<file path="src/rtl/trap_controller.sv">
// trap_controller
//   Trap sequencer for an RV32 core. Picks the highest-priority synchronous
//   exception, flushes and stalls the pipeline, records mepc/mcause/mtval,
//   and then redirects fetch to mtvec. It also sequences mret returns and
//   halts the core if a trap arrives while a handler is already running.
//
// Ports
//   clk, rst_n         core clock, synchronous active-low reset
//   exc_valid[3:0]     exception requests: 0 fetch misaligned, 1 illegal,
//                      2 ecall, 3 load misaligned
//   exc_pc, exc_tval   faulting PC and trap value
//   mret               mret retiring this cycle
//   mtvec_we/_wdata    mtvec write port, accepted in every state
//   stall, flush       pipeline hold / kill
//   redirect_valid/pc  one-cycle fetch redirect; pc holds between strobes
//   mepc, mcause,      trap CSRs
//   mtval, mtvec
//   in_trap            handler running
//   double_fault       sticky halt indication
module trap_controller #(
  parameter int              XLEN         = 32,
  parameter logic [XLEN-1:0] HANDLER_ADDR = 32'h00000004,
  parameter int              FLUSH_CYCLES = 2
) (
  input  logic            clk,
  input  logic            rst_n,
  input  logic [3:0]      exc_valid,
  input  logic [XLEN-1:0] exc_pc,
  input  logic [XLEN-1:0] exc_tval,
  input  logic            mret,
  input  logic            mtvec_we,
  input  logic [XLEN-1:0] mtvec_wdata,
  output logic            stall,
  output logic            flush,
  output logic            redirect_valid,
  output logic [XLEN-1:0] redirect_pc,
  output logic [XLEN-1:0] mepc,
  output logic [XLEN-1:0] mcause,
  output logic [XLEN-1:0] mtval,
  output logic [XLEN-1:0] mtvec,
  output logic            in_trap,
  output logic            double_fault
);

  typedef enum logic [2:0] {
    ST_IDLE,
    ST_FLUSH,
    ST_SAVE,
    ST_REDIRECT,
    ST_RETURN,
    ST_HALT
  } state_t;

  localparam logic [XLEN-1:0] MTVEC_RESET = {HANDLER_ADDR[XLEN-1:2], 2'b00};
  localparam logic [3:0]      FLUSH_LOAD  = 4'(FLUSH_CYCLES - 1);

  state_t          state_reg;
  logic [3:0]      cnt_reg;
  logic [3:0]      pend_cause_reg;
  logic [XLEN-1:0] pend_pc_reg;
  logic [XLEN-1:0] pend_tval_reg;

  logic [3:0]      win_onehot;
  logic [3:0]      win_cause;
  logic [XLEN-1:0] mtvec_wmask;
  logic [XLEN-1:0] mtvec_next;

  // Lowest set request bit wins; every higher bit is masked off.
  genvar gi;
  generate
    for (gi = 0; gi < 4; gi++) begin : g_prio
      if (gi == 0) begin : g_first
        assign win_onehot[gi] = exc_valid[gi];
      end else begin : g_rest
        assign win_onehot[gi] = exc_valid[gi] & ~(|exc_valid[gi-1:0]);
      end
    end
  endgenerate

  always_comb begin
    win_cause = 4'd0;
    if (win_onehot[1]) win_cause = 4'd2;
    if (win_onehot[2]) win_cause = 4'd11;
    if (win_onehot[3]) win_cause = 4'd4;
  end

  assign mtvec_wmask = {mtvec_wdata[XLEN-1:2], 2'b00};
  // A write landing in the SAVE cycle must already steer the redirect.
  assign mtvec_next  = mtvec_we ? mtvec_wmask : mtvec;

  always_ff @(posedge clk) begin
    if (!rst_n) begin
      state_reg      <= ST_IDLE;
      cnt_reg        <= 4'd0;
      pend_cause_reg <= 4'd0;
      pend_pc_reg    <= '0;
      pend_tval_reg  <= '0;
      stall          <= 1'b0;
      flush          <= 1'b0;
      redirect_valid <= 1'b0;
      redirect_pc    <= '0;
      mepc           <= '0;
      mcause         <= '0;
      mtval          <= '0;
      mtvec          <= MTVEC_RESET;
      in_trap        <= 1'b0;
      double_fault   <= 1'b0;
    end else begin
      mtvec          <= mtvec_next;
      stall          <= 1'b0;
      flush          <= 1'b0;
      redirect_valid <= 1'b0;
      case (state_reg)
        ST_IDLE: begin
          if (|exc_valid) begin
            stall <= 1'b1;
            if (in_trap) begin
              double_fault <= 1'b1;
              state_reg    <= ST_HALT;
            end else begin
              pend_cause_reg <= win_cause;
              pend_pc_reg    <= exc_pc;
              pend_tval_reg  <= exc_tval;
              cnt_reg        <= FLUSH_LOAD;
              flush          <= 1'b1;
              state_reg      <= ST_FLUSH;
            end
          end else if (mret) begin
            redirect_valid <= 1'b1;
            redirect_pc    <= mepc;
            flush          <= 1'b1;
            stall          <= 1'b1;
            state_reg      <= ST_RETURN;
          end
        end
        ST_FLUSH: begin
          // flush was raised on entry, so the counter starts at N-1 and
          // the last flush cycle is the one where it reads zero.
          stall <= 1'b1;
          if (cnt_reg == 4'd0) begin
            state_reg <= ST_SAVE;
          end else begin
            cnt_reg <= cnt_reg - 4'd1;
            flush   <= 1'b1;
          end
        end
        ST_SAVE: begin
          mepc           <= {pend_pc_reg[XLEN-1:2], 2'b00};
          mcause         <= {{(XLEN-4){1'b0}}, pend_cause_reg};
          mtval          <= pend_tval_reg;
          in_trap        <= 1'b1;
          redirect_valid <= 1'b1;
          redirect_pc    <= mtvec_next;
          stall          <= 1'b1;
          state_reg      <= ST_REDIRECT;
        end
        ST_REDIRECT: begin
          state_reg <= ST_IDLE;
        end
        ST_RETURN: begin
          in_trap   <= 1'b0;
          state_reg <= ST_IDLE;
        end
        ST_HALT: begin
          stall <= 1'b1;
        end
        default: begin
          state_reg <= ST_IDLE;
        end
      endcase
    end
  end

endmodule

</file>
<file path="config.mk">
export PLATFORM = asap7
export DESIGN_NAME = trap_controller
export DESIGN_NICKNAME = d
export VERILOG_FILES = /design/src/rtl/trap_controller.sv
export SDC_FILE = /design/constraint.sdc
export NUM_CORES = 1
export LEC_CHECK = 0
export BUFFER_PORTS_ARGS = -buffer_cell BUFx2_ASAP7_75t_R
export CORE_ASPECT_RATIO = 1.4
export CORE_MARGIN = 2
export CORE_UTILIZATION = 33
export CORNER = WC
export CTS_CLUSTER_SIZE = 20
export DETAILED_ROUTE_END_ITERATION = 12
export SETUP_SLACK_MARGIN = 50.0
export SYNTH_ARGS = -nofsm -noshare
export SYNTH_HDL_FRONTEND = slang
export SYNTH_SLANG_ARGS = --single-unit
</file>
<file path="constraint.sdc">
# times in ps, capacitances in fF
create_clock -name clk -period 360 [get_ports clk]
set_clock_uncertainty 20 [all_clocks]
set_input_delay 18 -clock clk [delete_from_list [all_inputs] [get_ports clk]]
set_output_delay 18 -clock clk [all_outputs]
set_load 1 [all_outputs]
</file>
==> metrics.txt, run 1 <==
routability cong. 0.5589; startpoint type of the worst setup path flop; dpl hpwl 2498 um; drt wl/cell 2.100 um; count leader, synth BUFx2; crit path cell chain BUFx3 > NAND2x2 > OR3x2 > BUFx12f > AND4x1 > OR3x1; CP max stage cell DFFHQNx1; DR WL M3 1629 um; fin. max-slew vios 0; CP max stage delay 94 ps; Top Ports 269; Num CTS Buffers 14; failing checks setup timing; Final Hold Viols 0; Crit. End Element flop; full die area 596.0 um^2; Post-layout nets 1,609; PortBufs 234; Antenna Cells 0; Synthesis Warnings 1; WP data arrival 464 ps; hold crit path type in2reg; peak fanout along the critical path 31; post-synth cell types 27; setup violators final 159; max-cap check violation count 0; Die X 21.21 um; Fmax achieved 2629 MHz; global-route wire length before repair 5299 um; PD cells 10,500 nW/um^2; Post-Syn Instances 1,128; FFs w/ async S/R, synth 0; Slew @ Worst Pin 116.5 ps; remaining antenna violation count 0; Mapped Area 136.9 um^2; CP required 443 ps; status finished with violations; Starting Density 0.3366; vias in the first global route 9,520; clk root buf BUFx8; Seq/Total Area, Yosys 0.4388; final WL 3537 um; die height 28.10 um; Synth top area share 0.4388; pre-CTS setup slack -24.26 ps; Worst IR Drop VDD 3333 uV; Final Cycle Share 1.057; Site Rows 88; DRC 0; M4 WL post-DR 359 um; critical path type reg2reg; total core area 406.7 um^2; CTS tree built; min cycle time layout 380.4 ps; clk sinks 206; DRT iter0 DRCs 258; worst-skew pair later-pin latency 115 ps; final worst slack -20.42 ps; DR vias/cell 6.220; Pre-antenna DRT Iters 4; DR vias 10,470; largest net degree at the start of global routing 62; clock slew at reported path FFs 21 ps; prevailing post-synth register cell DFFHQNx1; most frequent cells after synthesis BUFx2 (236), DFFHQNx1 (206), INVx1 (147); total congestion overflow 0; Util after Layout 0.4351; layout cell share with drive strength beyond 1 0.5504; Area Growth Syn to Fin 29.27%; Yosys reg bits 206; Max Root-Sink Buffers 3; largest area contributor in the netlist DFFHQNx1; GR Util All Layers 0.06792; H-Tree Depth 1; Mean Syn Cell Area 0.1214 um^2; M2 wire length 1413 um; unrepaired setup endpoints after global routing true; Slew headroom 0.6361; Power Total 1859 uW; Area contributors post-synth DFFHQNx1 (44%), BUFx2 (13%), OA211x2 (12%); Pleak 2.322 uW
[per-stage QoR]
| stage | area, um^2 | TNS, ps | instances | hold slack (ps) |
|---|---|---|---|---|
| after floorplan | 140.9 | -2743 | 1157 | 34.00 |
| after global placement | 149.5 | -1303 | 1391 | 53.80 |
| after detailed placement | 149.5 | -1752 | 1391 | 54.08 |
| after CTS | 175.4 | -1637 | 1681 | 3.114 |
| after global routing | 177.0 | -3546 | 1684 | 3.823 |
| final | 177.0 | -1876 | 1684 | 8.033 |
[critical path, delay by kind of cell (launching register included)]
family                 cells  cell delay, ps
AND/OR/NAND/NOR            4             160
flip-flops                 1              94
buffers and inverters      2              78
[routing by layer]
| layer | part of all wire | up-vias | global-route usage |
|---|---|---|---|
| M1 | - | 4259 | - |
| M7 | 0 | - | 0 |
| M5 | 0.038 | 0 | 0.01837 |
| M3 | 0.46 | 598 | 0.1327 |
| M6 | 0 | 0 | 0 |
| M2 | 0.40 | 5495 | 0.1507 |
| M4 | 0.10 | 122 | 0.02931 |
[where the power goes]
| part | total [uW] | internal, uW | switching, uW |
|---|---|---|---|
| registers | 799 | 733 | 65.2 |
| logic | 667 | 356 | 310 |
| clock network | 392 | 209 | 183 |
| total | 1860 | 1300 | 558 |
[kinds of logic (layout without fill, tap and decap cells)]
logic type	after synthesis	after routing	share of synthesized area
other cells	1	30	0.0003195
simple gates	341	341	0.2269
compound gates	187	187	0.1533
buf+inv	393	744	0.1807
flops	206	206	0.4388
[area by class of cell]
class,instances,area [um^2]
inverter,147,6.576
fill,1911,229.8
timing repair buffer,578,45.99
clock buffer,18,4.593
clock inverter,1,0.3208
tap,176,5.132
tie,30,1.312
multi-input combinational,528,52.97
sequential,206,60.07
[cell usage in the layout, fill, tap and decap left out, drive strengths merged]
cell type and count:
AO21 34, AND5 2, OR4 1, INV 147
AO221 2, TIELO 30, OA21 7, AND2 63
BUF 596, OR2 3, OA211 135, AO32 3
AO22 2, AOI21 1, NAND2 132, AND4 65
NOR2 5, DFFHQN 206, CKINVDC 1, NOR3 1
OR3 36, AOI211 3, AND3 33
[path summary, 6_finish.rpt]
path	depth (start not counted)	from	to	slack, ps
hold / removal	5	mtvec_we	mtvec[1]	8
setup reg to reg	6	state_reg[0]	redirect_pc[4]	-20
setup / recovery	6	state_reg[0]	redirect_pc[4]	-20
hold reg to reg	2	mtvec[1]	mtvec[1]	72
[timing repair]
item,4_1_cts,5_1_grt
cloned,2,3
pin swaps,13,21
setup endpoints to repair,174,180
hold buffers,264,0
endpoints found under the hold margin,124,0
setup buffers,5,0
resized for setup,29,29
Note: power is estimated with default switching activity, not from simulation.
==> run 2: changes to the inputs <==
- CAP_MARGIN: not set -> 10
- CELL_PAD_IN_SITES_DETAIL_PLACEMENT: not set -> 1
- CELL_PAD_IN_SITES_GLOBAL_PLACEMENT: not set -> 2
- CORE_UTILIZATION: 33 -> 30
- PLACE_DENSITY_LB_ADDON: not set -> 0.1
==> metrics.txt, run 2 (synthesized netlist as in run 1, its figures left out) <==
status finished with violations; failing checks setup timing; GR Util All Layers 0.07042; Final Cycle Share 1.083; startpoint type of the worst setup path flop; CP max stage delay 93 ps; Antenna Cells 0; final worst slack -29.79 ps; most common cell after layout, fill and taps aside BUFx2; Top Ports 269; layout cell share with drive strength beyond 1 0.5607; crit path cell chain BUFx3 > AND2x4 > AND2x6 > BUFx6f > OA211x2 > AO221x1; Die X 22.05 um; DRT iter0 DRCs 213; routability cong. 0.5564; worst-skew pair later-pin latency 116 ps; Post-layout nets 1,606; DR vias/cell 6.044; Non-Filler Instances 1,693; WHS 7.282 ps; R2R setup slack -30 ps; Final Hold Viols 0; Fmax achieved 2565 MHz; max-cap check violation count 0; post-route cell area 178.4 um^2; drt wl/cell 2.305 um; Area Growth Syn to Fin 30.32%; delay-heaviest family, CP compound AO/OA/AOI/OAI gates; vias in the first global route 9,999; dpl cells 1,390; critical path type reg2reg; WP data arrival 477 ps; peak fanout along the critical path 10; final WL 3902 um; clock slew at reported path FFs 23 ps; Starting Density 0.3032; DR vias 10,230; Num CTS Buffers 14; Max Root-Sink Buffers 3; pre-CTS setup slack -30.25 ps; Slew headroom 0.5665; clk sinks 206; CTS tree built; min cycle time layout 389.8 ps; Pleak 2.359 uW; Site Rows 93; PD cells 10,650 nW/um^2; setup violators final 155; Worst IR Drop VDD 3951 uV; total core area 451.5 um^2; dpl hpwl 2769 um; fin. max-slew vios 0; Crit. End Element flop; Cell Area, Placed 148.8 um^2; WP buf/inv 2; total congestion overflow 0; Slew @ Worst Pin 138.7 ps; hold crit path type in2reg; global-route wire length before repair 5823 um; DRC 0; H-Tree Depth 1; full die area 645.6 um^2; Setup TNS -2329 ps; PortBufs 234; unrepaired setup endpoints after global routing true; largest net degree at the start of global routing 60; CP max stage cell DFFHQNx1; CP required 447 ps; Pre-antenna DRT Iters 6; die height 29.27 um; commonest non-fill, non-tap cells in the layout BUFx2 (520), DFFHQNx1 (206), OA211x2 (135); clk root buf BUFx8; remaining antenna violation count 0
## run 2: final timing paths
| kind | start | to | depth (start not counted) |
|---|---|---|---|
| hold reg to reg | mtvec[0] | mtvec[0] | 2 |
| setup / recovery | state_reg[0] | redirect_pc[16] | 6 |
| setup reg to reg | state_reg[0] | redirect_pc[16] | 6 |
| hold / removal | exc_tval[25] | pend_tval_reg[25] | 5 |
## run 2: routing by layer
layer	GRT usage	wire length [um]
M2	0.1585	1631
M3	0.1333	1707
M4	0.03418	407
M5	0.01884	154
M6	0.0003821	1
M7	0	0
## run 2: repair_timing
action | CTS | global route
pin swaps | 25 | 10
endpoints found under the setup margin | 181 | 183
hold buffers | 260 | 0
gates cloned | 6 | 1
gates resized for setup | 56 | 33
setup buffers | 10 | 5
endpoints found under the hold margin | 122 | 0
## run 2: final cells by class
type,count,area [um^2]
tie cells,30,1.312
inverters,147,6.721
multi-input cells,529,53.46
fillers,2838,273.1
well taps,186,5.424
repair buffers,574,46.12
flip-flops and latches,206,60.07
clock buffers,21,5.293
## run 2: through the flow
step	utilization	power, uW
2_1_floorplan	-	1346
3_3_place_gp	0.3297	1367
3_5_place_dp	0.3297	1370
4_1_cts	0.3907	1897
5_1_grt	0.3951	1980
6_report	0.3951	1901
## run 2: worst min-delay path, delay by kind of cell
family                 cells  cell delay, ps
buffers and inverters      4              87
AO/OA/AOI/OAI              1              35
## run 2: where the power goes
group / total [uW] / switching (uW) / internal, uW
sequential: 801 / 67.7 / 733
combinational: 674 / 320 / 353
clock: 425 / 188 / 237
